$ cat config.mk
export PLATFORM = ihp-sg13g2
export DESIGN_NAME = hamming_secded_scrub_counter_flat
export DESIGN_NICKNAME = d
export VERILOG_FILES = /design/src/rtl/hamming_secded_scrub_counter_if.sv /design/src/rtl/hamming_secded_scrub_counter.sv /design/src/flat_wrapper.sv
export SDC_FILE = /design/constraint.sdc
export NUM_CORES = 1
export LEC_CHECK = 0
export BUFFER_PORTS_ARGS = -buffer_cell sg13g2_buf_2
export CELL_PAD_IN_SITES_DETAIL_PLACEMENT = 0
export CELL_PAD_IN_SITES_GLOBAL_PLACEMENT = 1
export CORE_ASPECT_RATIO = 0.75
export CORE_UTILIZATION = 45
export CTS_CLUSTER_DIAMETER = 50
export DETAILED_ROUTE_END_ITERATION = 10
export GPL_ROUTABILITY_DRIVEN = 0
export PLACE_DENSITY_LB_ADDON = 0.1
export REMOVE_ABC_BUFFERS = 1
export SYNTH_ARGS = -nofsm -noshare
export SYNTH_HDL_FRONTEND = slang
export SYNTH_SLANG_ARGS = --single-unit
export TNS_END_PERCENT = 20
$ cat constraint.sdc
create_clock -name clk -period 3.65 [get_ports clk]
set_clock_uncertainty 0.15 [all_clocks]
set_input_delay 0 -clock clk [delete_from_list [all_inputs] [get_ports clk]]
set_output_delay 0 -clock clk [all_outputs]
set_load 0.01 [all_outputs]
$ cat src/rtl/hamming_secded_scrub_counter_if.sv
// Control and status bundle for the SEC-DED protected scrubbing counter.
// The master drives commands and fault injection; the slave returns count and error status.
interface hamming_secded_scrub_counter_if #(
   parameter int unsigned WIDTH = 32,
   parameter int unsigned PB    = WIDTH,
   parameter int unsigned CNT_W = 16
);
   logic                en;
   logic                up_dn;
   logic                load;
   logic [WIDTH-1:0]    load_val;
   logic                scrub_req;
   logic                clear_err;
   logic                inj_en;
   logic [WIDTH+PB-1:0] inj_mask;
   logic [WIDTH-1:0]    count;
   logic                scrub_busy;
   logic                err_corr;
   logic                err_uncorr;
   logic [CNT_W-1:0]    corr_cnt;

   modport master (
      output en, up_dn, load, load_val, scrub_req, clear_err, inj_en, inj_mask,
      input  count, scrub_busy, err_corr, err_uncorr, corr_cnt
   );

   modport slave (
      input  en, up_dn, load, load_val, scrub_req, clear_err, inj_en, inj_mask,
      output count, scrub_busy, err_corr, err_uncorr, corr_cnt
   );
endinterface

$ cat src/rtl/hamming_secded_scrub_counter.sv
// Up/down/loadable counter stored as per-nibble SEC-DED Hamming(8,4) codewords,
// with on-the-fly correction and a background scrubber that rewrites corrected words.
module hamming_secded_scrub_counter #(
   parameter int unsigned WIDTH        = 32,
   parameter int unsigned SCRUB_PERIOD = 64,
   parameter int unsigned CNT_W        = 16
) (
   input logic                           clk,
   input logic                           reset,
   hamming_secded_scrub_counter_if.slave bus
);
   localparam int unsigned BLOCKS = WIDTH / 4;
   localparam int unsigned PB     = BLOCKS * 4;
   localparam int unsigned TW     = $clog2(SCRUB_PERIOD);

   typedef enum logic [1:0] {StIdle, StCheck, StWrite} state_e;

   // Check nibble layout: {c3, c2, c1, c0}
   function automatic logic [3:0] enc_chk(input logic [3:0] d);
      logic [2:0] c;
      c[0] = d[0] ^ d[1] ^ d[3];
      c[1] = d[0] ^ d[2] ^ d[3];
      c[2] = d[1] ^ d[2] ^ d[3];
      return {^{d, c}, c};
   endfunction

   function automatic logic [PB-1:0] enc_word(input logic [WIDTH-1:0] v);
      logic [PB-1:0] w;
      for (int i = 0; i < BLOCKS; i++) w[4*i +: 4] = enc_chk(v[4*i +: 4]);
      return w;
   endfunction

   logic [WIDTH-1:0]    data_q;
   logic [PB-1:0]       chk_q;
   logic [WIDTH+PB-1:0] word_d, lat_q, cor_word;
   logic [WIDTH-1:0]    cor_data, next_val;
   logic [BLOCKS-1:0]   sec_vec, ded_vec, sec_q;
   logic [TW-1:0]       timer_q, timer_d;
   logic [CNT_W-1:0]    corr_cnt_q;
   logic                err_corr_q, err_uncorr_q;
   logic                op_act, scrub_write;
   state_e              state_q, state_d;

   always_comb begin
      cor_data = data_q;
      sec_vec  = '0;
      ded_vec  = '0;
      for (int i = 0; i < BLOCKS; i++) begin
         logic [3:0] d, c, r;
         logic [2:0] syn;
         d   = data_q[4*i +: 4];
         c   = chk_q[4*i +: 4];
         r   = enc_chk(d);
         syn = r[2:0] ^ c[2:0];
         if (^{d, c}) begin
            sec_vec[i] = 1'b1;
            case (syn)
               3'b011:  d[0] = ~d[0];
               3'b101:  d[1] = ~d[1];
               3'b110:  d[2] = ~d[2];
               3'b111:  d[3] = ~d[3];
               default: ;
            endcase
         end else if (syn != 3'b000) begin
            ded_vec[i] = 1'b1;
         end
         cor_data[4*i +: 4] = d;
      end
   end

   assign cor_word = {enc_word(cor_data), cor_data};
   assign op_act   = bus.load | bus.en;
   assign next_val = bus.load  ? bus.load_val :
                     bus.up_dn ? cor_data + WIDTH'(1) : cor_data - WIDTH'(1);

   always_comb begin
      state_d     = state_q;
      timer_d     = timer_q;
      scrub_write = 1'b0;
      unique case (state_q)
         StIdle: begin
            if (!op_act) timer_d = timer_q + 1'b1;
            if (bus.scrub_req || (!op_act && timer_q == TW'(SCRUB_PERIOD - 1))) begin
               state_d = StCheck;
               timer_d = '0;
            end
         end
         StCheck: state_d = op_act ? StIdle : StWrite;
         StWrite: begin
            state_d     = StIdle;
            scrub_write = !op_act;
         end
         default: state_d = StIdle;
      endcase
   end

   // Injection lands on whichever word is written this edge, including a plain hold.
   always_comb begin
      word_d = {chk_q, data_q};
      if (op_act)           word_d = {enc_word(next_val), next_val};
      else if (scrub_write) word_d = lat_q;
      if (bus.inj_en)       word_d = word_d ^ bus.inj_mask;
   end

   always_ff @(posedge clk or posedge reset) begin
      if (reset) begin
         data_q       <= '0;
         chk_q        <= '0;
         lat_q        <= '0;
         sec_q        <= '0;
         timer_q      <= '0;
         state_q      <= StIdle;
         err_corr_q   <= 1'b0;
         err_uncorr_q <= 1'b0;
         corr_cnt_q   <= '0;
      end else begin
         {chk_q, data_q} <= word_d;
         timer_q         <= timer_d;
         state_q         <= state_d;
         if (state_q == StCheck) begin
            lat_q <= cor_word;
            sec_q <= sec_vec;
         end
         err_corr_q <= scrub_write && (|sec_q);
         if (bus.clear_err) begin
            err_uncorr_q <= 1'b0;
            corr_cnt_q   <= '0;
         end else begin
            if (|ded_vec) err_uncorr_q <= 1'b1;
            if (scrub_write && (|sec_q) && corr_cnt_q != '1) corr_cnt_q <= corr_cnt_q + 1'b1;
         end
      end
   end

   assign bus.count      = cor_data;
   assign bus.scrub_busy = (state_q != StIdle);
   assign bus.err_corr   = err_corr_q;
   assign bus.err_uncorr = err_uncorr_q;
   assign bus.corr_cnt   = corr_cnt_q;
endmodule

$ cat src/flat_wrapper.sv
// flat-port wrapper written by rule: the top's interface ports become plain ports
module hamming_secded_scrub_counter_flat 
#(
   parameter int unsigned WIDTH        = 32,
   parameter int unsigned SCRUB_PERIOD = 64,
   parameter int unsigned CNT_W        = 16
)
  (clk, reset, bus_en, bus_up_dn, bus_load, bus_load_val, bus_scrub_req, bus_clear_err, bus_inj_en, bus_inj_mask, bus_count, bus_scrub_busy, bus_err_corr, bus_err_uncorr, bus_corr_cnt);
  hamming_secded_scrub_counter_if #(.WIDTH(WIDTH), .PB((32)), .CNT_W(CNT_W)) bus_i ();
  input logic clk;
  input logic reset;
  input wire logic [$bits(bus_i.en)-1:0] bus_en;
  input wire logic [$bits(bus_i.up_dn)-1:0] bus_up_dn;
  input wire logic [$bits(bus_i.load)-1:0] bus_load;
  input wire logic [$bits(bus_i.load_val)-1:0] bus_load_val;
  input wire logic [$bits(bus_i.scrub_req)-1:0] bus_scrub_req;
  input wire logic [$bits(bus_i.clear_err)-1:0] bus_clear_err;
  input wire logic [$bits(bus_i.inj_en)-1:0] bus_inj_en;
  input wire logic [$bits(bus_i.inj_mask)-1:0] bus_inj_mask;
  output wire logic [$bits(bus_i.count)-1:0] bus_count;
  output wire logic [$bits(bus_i.scrub_busy)-1:0] bus_scrub_busy;
  output wire logic [$bits(bus_i.err_corr)-1:0] bus_err_corr;
  output wire logic [$bits(bus_i.err_uncorr)-1:0] bus_err_uncorr;
  output wire logic [$bits(bus_i.corr_cnt)-1:0] bus_corr_cnt;
  assign bus_i.en = bus_en;
  assign bus_i.up_dn = bus_up_dn;
  assign bus_i.load = bus_load;
  assign bus_i.load_val = bus_load_val;
  assign bus_i.scrub_req = bus_scrub_req;
  assign bus_i.clear_err = bus_clear_err;
  assign bus_i.inj_en = bus_inj_en;
  assign bus_i.inj_mask = bus_inj_mask;
  assign bus_count = bus_i.count;
  assign bus_scrub_busy = bus_i.scrub_busy;
  assign bus_err_corr = bus_i.err_corr;
  assign bus_err_uncorr = bus_i.err_uncorr;
  assign bus_corr_cnt = bus_i.corr_cnt;
  hamming_secded_scrub_counter #(.WIDTH(WIDTH), .SCRUB_PERIOD(SCRUB_PERIOD), .CNT_W(CNT_W)) u_core (.clk(clk), .reset(reset), .bus(bus_i));
endmodule
==> flow_summary.yaml, run 1 <==
worst_setup_path:
  critPathCapture: "u_core.chk_q[29]$_DFF_PP0_"
  cp.required_ns: 3.67
  rrSetupSlack_ns: 0.21
  r2r_cells: 15
  cp.arrival_ns: 3.46
  worstReg2RegEnd: "u_core.chk_q[29]$_DFF_PP0_"
  cp_max_fo: 6
  endpoint_kind: "register"
  startpoint: "u_core.data_q[12]$_DFF_PP0_"
  reg2reg_from: "u_core.data_q[12]$_DFF_PP0_"
  critical_path.startpoint_type: "register"
  criticalPathCategory: "register to register"
clocking:
  cts_tree: "done"
  numCtsBuffers: 49
  clk-insertion-delay-late_ns: 0.30
  clock_sinks: 162
  cts_root_buf: "buf_16"
  htree_levels: 5
  cts_buffer_depth: 3
  path_clk_slew_ns: 0.02
place:
  hpwl_um: 51200
  place_area_sq_um: 27000
  io_buffers: 154
  pre_cts_ws_ns: 0.0742
outcome:
  violations: "max-fanout violations"
  status: "finished with violations"
floorplanning:
  die-area_sq_um: 77400
  die_h_um: 245
  rows: 55
  placeableCoreArea_sq_um: 58200
  start_util_pct: 45.7
  io_pins: 155
  die_x_um: 316
  tap_cells: 0
yosys:
  synthFlopType: "dfrbpq_1"
  syn_area_per_cell_sq_um: 13.6
  synth_top_cells_by_count: "nand2_1 (251), xnor2_1 (205), buf_1 (171), dfrbpq_1 (162), o21ai_1 (160)"
  syn_area_sq_um: 26600
  ys_types: 39
  synth_top_area_share_pct: 29.9
  seq_area_frac_synth_pct: 29.9
  synth-seq-cells: 162
  synth_area_leader_cell: "dfrbpq_1"
  netlist_instances: 1949
  yosysWarnings: 1
  yosysMostFrequentCell: "nand2_1"
  netlist_top_cells_area: "dfrbpq_1 (30%), xnor2_1 (11%), nand2_1 (6.9%), o21ai_1 (5.5%), xor2_1 (5.4%)"
sta:
  maxSlewHeadroom_pct: 81.0
  maxSlewViolCount: 0
  setup_viol: 0
  min_period_ns: 3.44
  timing.fmax_ghz: 0.291
  setup_slack_ns: 0.208
  hold_viol: 0
  finalCritPeriodShare_pct: 94.3
  drv_fanout: 1
  worstMarginPinSlew_ns: 0.475
routing:
  drtAntennaViolNets: 0
  wl_per_cell_um: 29.1
  first_pass_iters: 4
  num_vias: 13900
  vias_per_cell: 6.28
  routed_wirelength_um: 64500
  drt-initial-drc-count: 663
  drc: 0
global_routing:
  grt_pass1_vias: 14300
  grt-ovfl-total: 0
  grt_max_degree: 17
  grt_pass1_wl_um: 97500
  antenna_found_initial: 0
  grt_usage_pct: 10.7
flow_run:
  cap_violations: 0
layout:
  nFillCells: 3368
  postLayoutCellArea_sq_um: 31200
  final_layout_size_suffix_gt1_share_pct: 11.1
  nets: 2319
  area_delta_synth_final_pct: 17.4
  diodes: 0
worst_hold_path:
  hold_class: "input port to register"
==> layout make-up <==
type	instances	area (sq um)	share of cell area (%)
clock buffer	49	2220	7.13
clock inverter	2	10.9	0.0349
inverter	50	290	0.931
multi-input combinational	1474	16000	51.4
sequential	162	7940	25.4
timing repair buffer	478	4700	15.1
==> cell usage in the layout, fill, tap and decap left out, drive strengths merged, types with 29 or more instances in the layout <==
| cell type | netlist | final |
|---|---|---|
| mux2 | 74 | 74 |
| xor2 | 99 | 99 |
| nor3 | 35 | 35 |
| inv | 50 | 52 |
| dlygate4sd3 | 0 | 103 |
| nor4 | 33 | 33 |
| buf | 263 | 424 |
| nand4 | 53 | 53 |
| nand2b | 46 | 46 |
| nand2 | 252 | 252 |
| xnor2 | 205 | 205 |
| a221oi | 29 | 29 |
| nor2 | 127 | 127 |
| o21ai | 160 | 160 |
| a21oi | 93 | 93 |
| and4 | 30 | 30 |
| nand3 | 86 | 86 |
| dfrbpq | 162 | 162 |
==> critical path: stages (launching register included) <==
cell      delay, ns
dfrbpq_1       0.29
xor2_1         0.28
nand3_1        0.18
a221oi_1       0.18
xnor2_1        0.20
buf_2          0.14
buf_1          0.08
nor3_1         0.14
a21o_1         0.18
nand4_1        0.34
and4_1         0.22
or4_1          0.22
and3_1         0.12
a221oi_1       0.25
mux2_1         0.22
xor2_1         0.10
==> repair_timing <==
action | in CTS | in global routing
gates resized for setup | 0 | 5
setup buffers | 2 | 34
pin swaps | 1 | 17
hold endpoints to repair | 81 | 2
hold buffers | 101 | 2
setup endpoints to repair | 2 | 28
==> through the flow <==
| step | cells | setup TNS [ns] | util, % | hold slack, ns |
|---|---|---|---|---|
| 2_1_floorplan | 1686 | -0.225 | - | -0.0973 |
| 3_3_place_gp | 2025 | 0 | 46.3 | 0.00464 |
| 3_5_place_dp | 2025 | 0 | 46.3 | 0.00345 |
| 4_1_cts | 2179 | 0 | 53.0 | 0.000907 |
| 5_1_grt | 2215 | -0.148 | 53.6 | 0.0140 |
| 6_report | 2215 | 0 | 53.6 | 0.0390 |
==> cells by family after synthesis <==
| logic type | after synthesis | share of synthesized area [%] |
|---|---|---|
| mux | 74 | 5.06 |
| flops | 162 | 29.9 |
| simple gates | 770 | 26.3 |
| compound gates | 326 | 12.2 |
| xor+xnor | 304 | 16.6 |
| buf+inv | 313 | 9.92 |
==> flip-flops by register name, summed over array words and instances (netlist names) <==
signal                 cells
u_core.chk_q              32
u_core.sec_q               8
u_core.lat_q              64
u_core.bus.corr_cnt       16
u_core.timer_q             6
u_core.bus.err_corr        1
u_core.data_q             32
u_core.state_q             2
u_core.bus.err_uncorr      1
==> per-layer routing <==
metal,GRT usage (%),wire length (um),vias up
Metal5,0,1,-
Metal4,0.0597,1150,2
Metal3,19.8,32600,188
Metal2,23.0,30800,6523
Metal1,-,-,7192
==> how the worst min path moves through the flow <==
stage	start	to	slack, ns	cells past startpoint
floorplan	bus_clear_err	u_core.bus.corr_cnt[15]$_DFFE_PP0P_	-0.1	1
global placement	bus_clear_err	u_core.bus.corr_cnt[5]$_DFFE_PP0P_	0.005	2
detailed placement	bus_clear_err	u_core.bus.corr_cnt[6]$_DFFE_PP0P_	0.003	2
CTS	bus_load_val[10]	u_core.chk_q[11]$_DFF_PP0_	0.0009	6
global route	bus_load_val[19]	u_core.chk_q[18]$_DFF_PP0_	0.01	6
finish	bus_load_val[24]	u_core.data_q[24]$_DFF_PP0_	0.04	4
Power of run 1 is not shown: default switching activity piles up to over one toggle a cycle in this logic, so the estimate is an artifact.
==> inputs of run 2 (changes only) <==
--- a/config.mk
+++ b/config.mk
@@ -13,7 +13,7 @@
 export CTS_CLUSTER_DIAMETER = 50
 export DETAILED_ROUTE_END_ITERATION = 10
 export GPL_ROUTABILITY_DRIVEN = 0
-export PLACE_DENSITY_LB_ADDON = 0.1
+export PLACE_DENSITY = 0.89
 export REMOVE_ABC_BUFFERS = 1
 export SYNTH_ARGS = -nofsm -noshare
 export SYNTH_HDL_FRONTEND = slang
==> flow_summary.yaml, run 2 (synthesized netlist as in run 1, its figures left out) <==
global_routing:
  grt_max_degree: 17
  top_usage_layer: "Metal2"
  use_metal3_pct: 18.8
  grt_pass1_vias: 14400
  antenna_found_initial: 0
  grt-ovfl-total: 0
  grt_pass1_wl_um: 97200
  metal4_usage_pct: 0.146
  use_metal2_pct: 23.2
  grt_usage_pct: 10.5
floorplanning:
  io_pins: 155
  start_util_pct: 45.7
  placeableCoreArea_sq_um: 58200
  die-area_sq_um: 77400
  die_x_um: 316
  tap_cells: 0
  die_h_um: 245
  rows: 55
routing:
  drtAntennaViolNets: 0
  drc: 0
  wl_per_cell_um: 29.0
  first_pass_iters: 5
  drt-initial-drc-count: 796
  routed_wirelength_um: 63600
  vias_per_cell: 6.51
  num_vias: 14200
layout:
  final_layout_size_suffix_gt1_share_pct: 11.1
  final_core_util_pct: 53.2
  area_delta_synth_final_pct: 16.4
  nets: 2292
  final_cell_mix: "nand2_1 (251), xnor2_1 (205), buf_1 (192)"
  reg_top3: "u_core.lat_q: 64 flops, u_core.chk_q: 32 flops, u_core.data_q: 32 flops"
  seq_area_sq_um: 7940
  regMostFlops: "u_core.lat_q"
  final_common_cell: "nand2_1"
  nFillCells: 3306
  diodes: 0
  multi_input_area_sq_um: 16000
  largest_reg_flops: 64
clocking:
  clk-insertion-delay-late_ns: 0.30
  clock_sinks: 162
  htree_levels: 5
  numCtsBuffers: 49
  path_clk_slew_ns: 0.02
  cts_tree: "done"
  cts_root_buf: "buf_16"
  cts_buffer_depth: 3
worst_setup_path:
  reg2reg_from: "u_core.chk_q[12]$_DFF_PP0_"
  cp.required_ns: 3.62
  endpoint_kind: "register"
  startpoint: "u_core.chk_q[12]$_DFF_PP0_"
  criticalPathCategory: "register to register"
  cp.arrival_ns: 3.45
  cp_max_fo: 7
  critical_path.startpoint_type: "register"
outcome:
  violations: "max-fanout violations"
  status: "finished with violations"
worst_hold_path:
  hold_class: "input port to register"
  min_from: "bus_inj_en"
flow_run:
  cap_violations: 0
sta:
  maxSlewHeadroom_pct: 79.0
  drv_fanout: 1
  setup_viol: 0
  maxSlewViolCount: 0
  timing.fmax_ghz: 0.288
  min_period_ns: 3.48
  worstMarginPinSlew_ns: 0.526
  rsz0062_at_grt: "yes"
  hold_viol: 0
  finalCritPeriodShare_pct: 95.2
place:
  hpwl_um: 50200
  io_buffers: 154
[run 2: critical path, stage by stage (launching register included)]
cell and delay, ns:
dfrbpq_1 0.28, xor2_1 0.31, nand3_1 0.17, a221oi_1 0.22, xor2_1 0.26, buf_1 0.25, nor3_1 0.09, a22oi_1 0.18
nor4_2 0.08, buf_1 0.16, buf_1 0.14, o21ai_1 0.21, xor2_1 0.18, mux2_2 0.22, nand4_1 0.07, nand4_1 0.13
nor4_1 0.20
[run 2: per-stage QoR]
step | TNS [ns] | setup slack [ns] | cells | hold WS (ns) | area, sq um
floorplan | -0.225 | -0.113 | 1686 | -0.0973 | 24200
global placement | 0 | 0.116 | 2020 | -0.0123 | 26900
detailed placement | 0 | 0.0591 | 2020 | -0.0139 | 26900
CTS | 0 | 0.00690 | 2165 | 0.00360 | 30700
global route | -0.0412 | -0.0283 | 2188 | 0.0335 | 30900
finish | 0 | 0.175 | 2188 | 0.0247 | 30900
[run 2: worst paths after layout]
check,end,slack (ns),cells after the start
setup / recovery,u_core.chk_q[18]$_DFF_PP0_,0.17,16
hold / removal,u_core.chk_q[18]$_DFF_PP0_,0.02,5
setup reg to reg,u_core.chk_q[18]$_DFF_PP0_,0.17,16
hold reg to reg,u_core.lat_q[13]$_DFFE_PP0P_,0.13,2
max in group asynchronous,u_core.chk_q[4]$_DFF_PP0_,1.95,7
min in group asynchronous,u_core.bus.corr_cnt[0]$_DFFE_PP0P_,0.32,3
[run 2: what timing repair did]
action,4_1_cts,5_1_grt
setup buffers,0,22
setup endpoints to repair,1,22
pin swaps,1,16
endpoints found under the hold margin,93,2
hold buffers,94,1
gates resized for setup,0,3
[run 2: layer usage]
metal	vias to the layer above	wire [um]
Metal5	-	15
Metal3	438	31200
Metal4	4	2430
Metal2	6677	29900
Metal1	7127	-
[run 2: area by class of cell]
cell class,instances,area share [%]
clock inverters,2,0.0352
clock buffers,49,7.19
multi-input cells,1474,51.7
inverters,50,0.939
repair buffers,451,14.4
flip-flops and latches,162,25.7
Power of run 2 is left out for the same reason.
==> inputs of run 3 (changes only) <==
--- a/config.mk
+++ b/config.mk
@@ -15,6 +15,7 @@
 export GPL_ROUTABILITY_DRIVEN = 0
 export PLACE_DENSITY = 0.89
 export REMOVE_ABC_BUFFERS = 1
+export SETUP_SLACK_MARGIN = 0.2
 export SYNTH_ARGS = -nofsm -noshare
 export SYNTH_HDL_FRONTEND = slang
 export SYNTH_SLANG_ARGS = --single-unit
==> flow_summary.yaml, run 3 (synthesized netlist as in run 1, its figures left out) <==
worst_setup_path:
  criticalPathCategory: "register to register"
  critical_path.startpoint_type: "register"
  cp_max_fo: 7
  slowest_stage: "a221oi_1"
  r2r_cells: 18
  cp.required_ns: 3.65
  cp.arrival_ns: 3.41
  crit_cells: 18
  rrSetupSlack_ns: 0.25
  worstReg2RegEnd: "u_core.chk_q[31]$_DFF_PP0_"
  reg2reg_from: "u_core.data_q[2]$_DFF_PP0_"
  crit_chain: "xor2_1 -> buf_1 -> nand3_1 -> a221oi_1 -> buf_1 -> or4_1 -> a221oi_1 -> buf_2 -> and2_1 -> nor4_2 -> buf_1 -> buf_1 -> nor2_1 -> a221oi_1 -> a21oi_2 -> xor2_1 -> mux2_1 -> nor4_2"
  crit_family: "compound AO/OA/AOI/OAI gates"
  cp_common_cell: "buf_1"
  critical_path_buf_inv_count: 5
  cpPeakStageDelay_ns: 0.27
  endpoint_kind: "register"
place:
  place_area_sq_um: 26900
  hpwl_um: 50200
  pre_cts_ws_ns: 0.0591
  io_buffers: 154
  dp_cells: 2020
clocking:
  clk-insertion-delay-late_ns: 0.30
  cts_root_buf: "buf_16"
  numCtsBuffers: 49
  clock_sinks: 162
  cts_buffer_depth: 3
  htree_levels: 5
  cts_tree: "done"
  path_clk_slew_ns: 0.02
outcome:
  violations: "max-fanout violations"
  status: "finished with violations"
sta:
  hold_viol: 0
  min_period_ns: 3.40
  maxSlewViolCount: 0
  setup_slack_ns: 0.246
  worstMarginPinSlew_ns: 0.533
  finalCritPeriodShare_pct: 93.3
  rsz0062_at_grt: "yes"
  drv_fanout: 1
  maxSlewHeadroom_pct: 78.7
  fin_hold_ws_ns: 0.0232
  setup_viol: 0
  timing.fmax_ghz: 0.294
floorplanning:
  die-area_sq_um: 77400
  tap_cells: 0
  placeableCoreArea_sq_um: 58200
  io_pins: 155
  rows: 55
  start_util_pct: 45.7
  die_h_um: 245
  die_x_um: 316
routing:
  num_vias: 14500
  drt-initial-drc-count: 809
  drc: 0
  vias_per_cell: 6.50
  first_pass_iters: 5
  routed_wirelength_um: 64400
  drtAntennaViolNets: 0
  wl_per_cell_um: 28.9
worst_hold_path:
  min_from: "bus_inj_en"
  hold_end: "u_core.chk_q[18]$_DFF_PP0_"
  hold_depth: 5
  hold_class: "input port to register"
global_routing:
  grt_pass1_vias: 14400
  grt_pass1_wl_um: 97500
  grt_max_degree: 17
  grt-ovfl-total: 0
  antenna_found_initial: 0
  grt_usage_pct: 10.5
layout:
  nets: 2328
  nFillCells: 3293
  final_layout_size_suffix_gt1_share_pct: 11.7
  final_cell_mix: "nand2_1 (251), buf_1 (219), xnor2_1 (205)"
  area_delta_synth_final_pct: 17.4
  largest_reg_flops: 64
  layout.cells.non_filler: 2224
  reg_top3: "u_core.lat_q: 64 flops, u_core.chk_q: 32 flops, u_core.data_q: 32 flops"
  postLayoutCellArea_sq_um: 31200
  regMostFlops: "u_core.lat_q"
  final_common_cell: "nand2_1"
  diodes: 0
flow_run:
  cap_violations: 0
[run 3: cell count changes in the layout (fill, tap and decap cells not counted), sizes merged]
cell	before	now
buf	405	443
dlygate4sd3	95	93
[run 3: per-stage QoR]
step           setup TNS, ns  util, %
3_3_place_gp               0     46.3
5_1_grt                    0     53.6
3_5_place_dp               0     46.3
6_report                   0     53.6
4_1_cts                    0     52.9
2_1_floorplan         -0.225        -
[run 3: final cells by class]
type,count,area (sq um),area share [%]
clock buffers,49,2220,7.13
clock inverters,2,10.9,0.0349
inverters,50,294,0.942
multi-input cells,1474,16000,51.4
flip-flops and latches,162,7940,25.5
repair buffers,487,4700,15.1
[run 3: repair_timing]
| item | 4_1_cts | 5_1_grt |
|---|---|---|
| resized for setup | 0 | 14 |
| pin swaps | 6 | 26 |
| hold buffers | 92 | 1 |
| setup endpoints to repair | 14 | 23 |
| endpoints found under the hold margin | 93 | 2 |
| setup buffers | 12 | 48 |
[run 3: tightest hold or removal path: stages]
cell and delay, ns:
buf_2 0.14, nand2_1 0.10, nand3_1 0.09, nand2b_1 0.06
nor4_2 0.04
[run 3: worst max-delay path by stage]
stage,startpoint,to
floorplan,u_core.state_q[1]$_DFFE_PP0P_,u_core.bus.corr_cnt[14]$_DFFE_PP0P_
global placement,u_core.chk_q[13]$_DFF_PP0_,u_core.chk_q[18]$_DFF_PP0_
detailed placement,u_core.chk_q[13]$_DFF_PP0_,u_core.chk_q[31]$_DFF_PP0_
CTS,u_core.chk_q[13]$_DFF_PP0_,u_core.chk_q[31]$_DFF_PP0_
global route,u_core.data_q[1]$_DFF_PP0_,u_core.data_q[30]$_DFF_PP0_
finish,u_core.data_q[2]$_DFF_PP0_,u_core.chk_q[31]$_DFF_PP0_
[run 3: per-layer routing]
layer	routed length, um	global-route usage, %
Metal2	30500	23.4
Metal4	2500	0.146
Metal5	88	0
Metal3	31300	18.8
Power of run 3 is left out for the same reason.
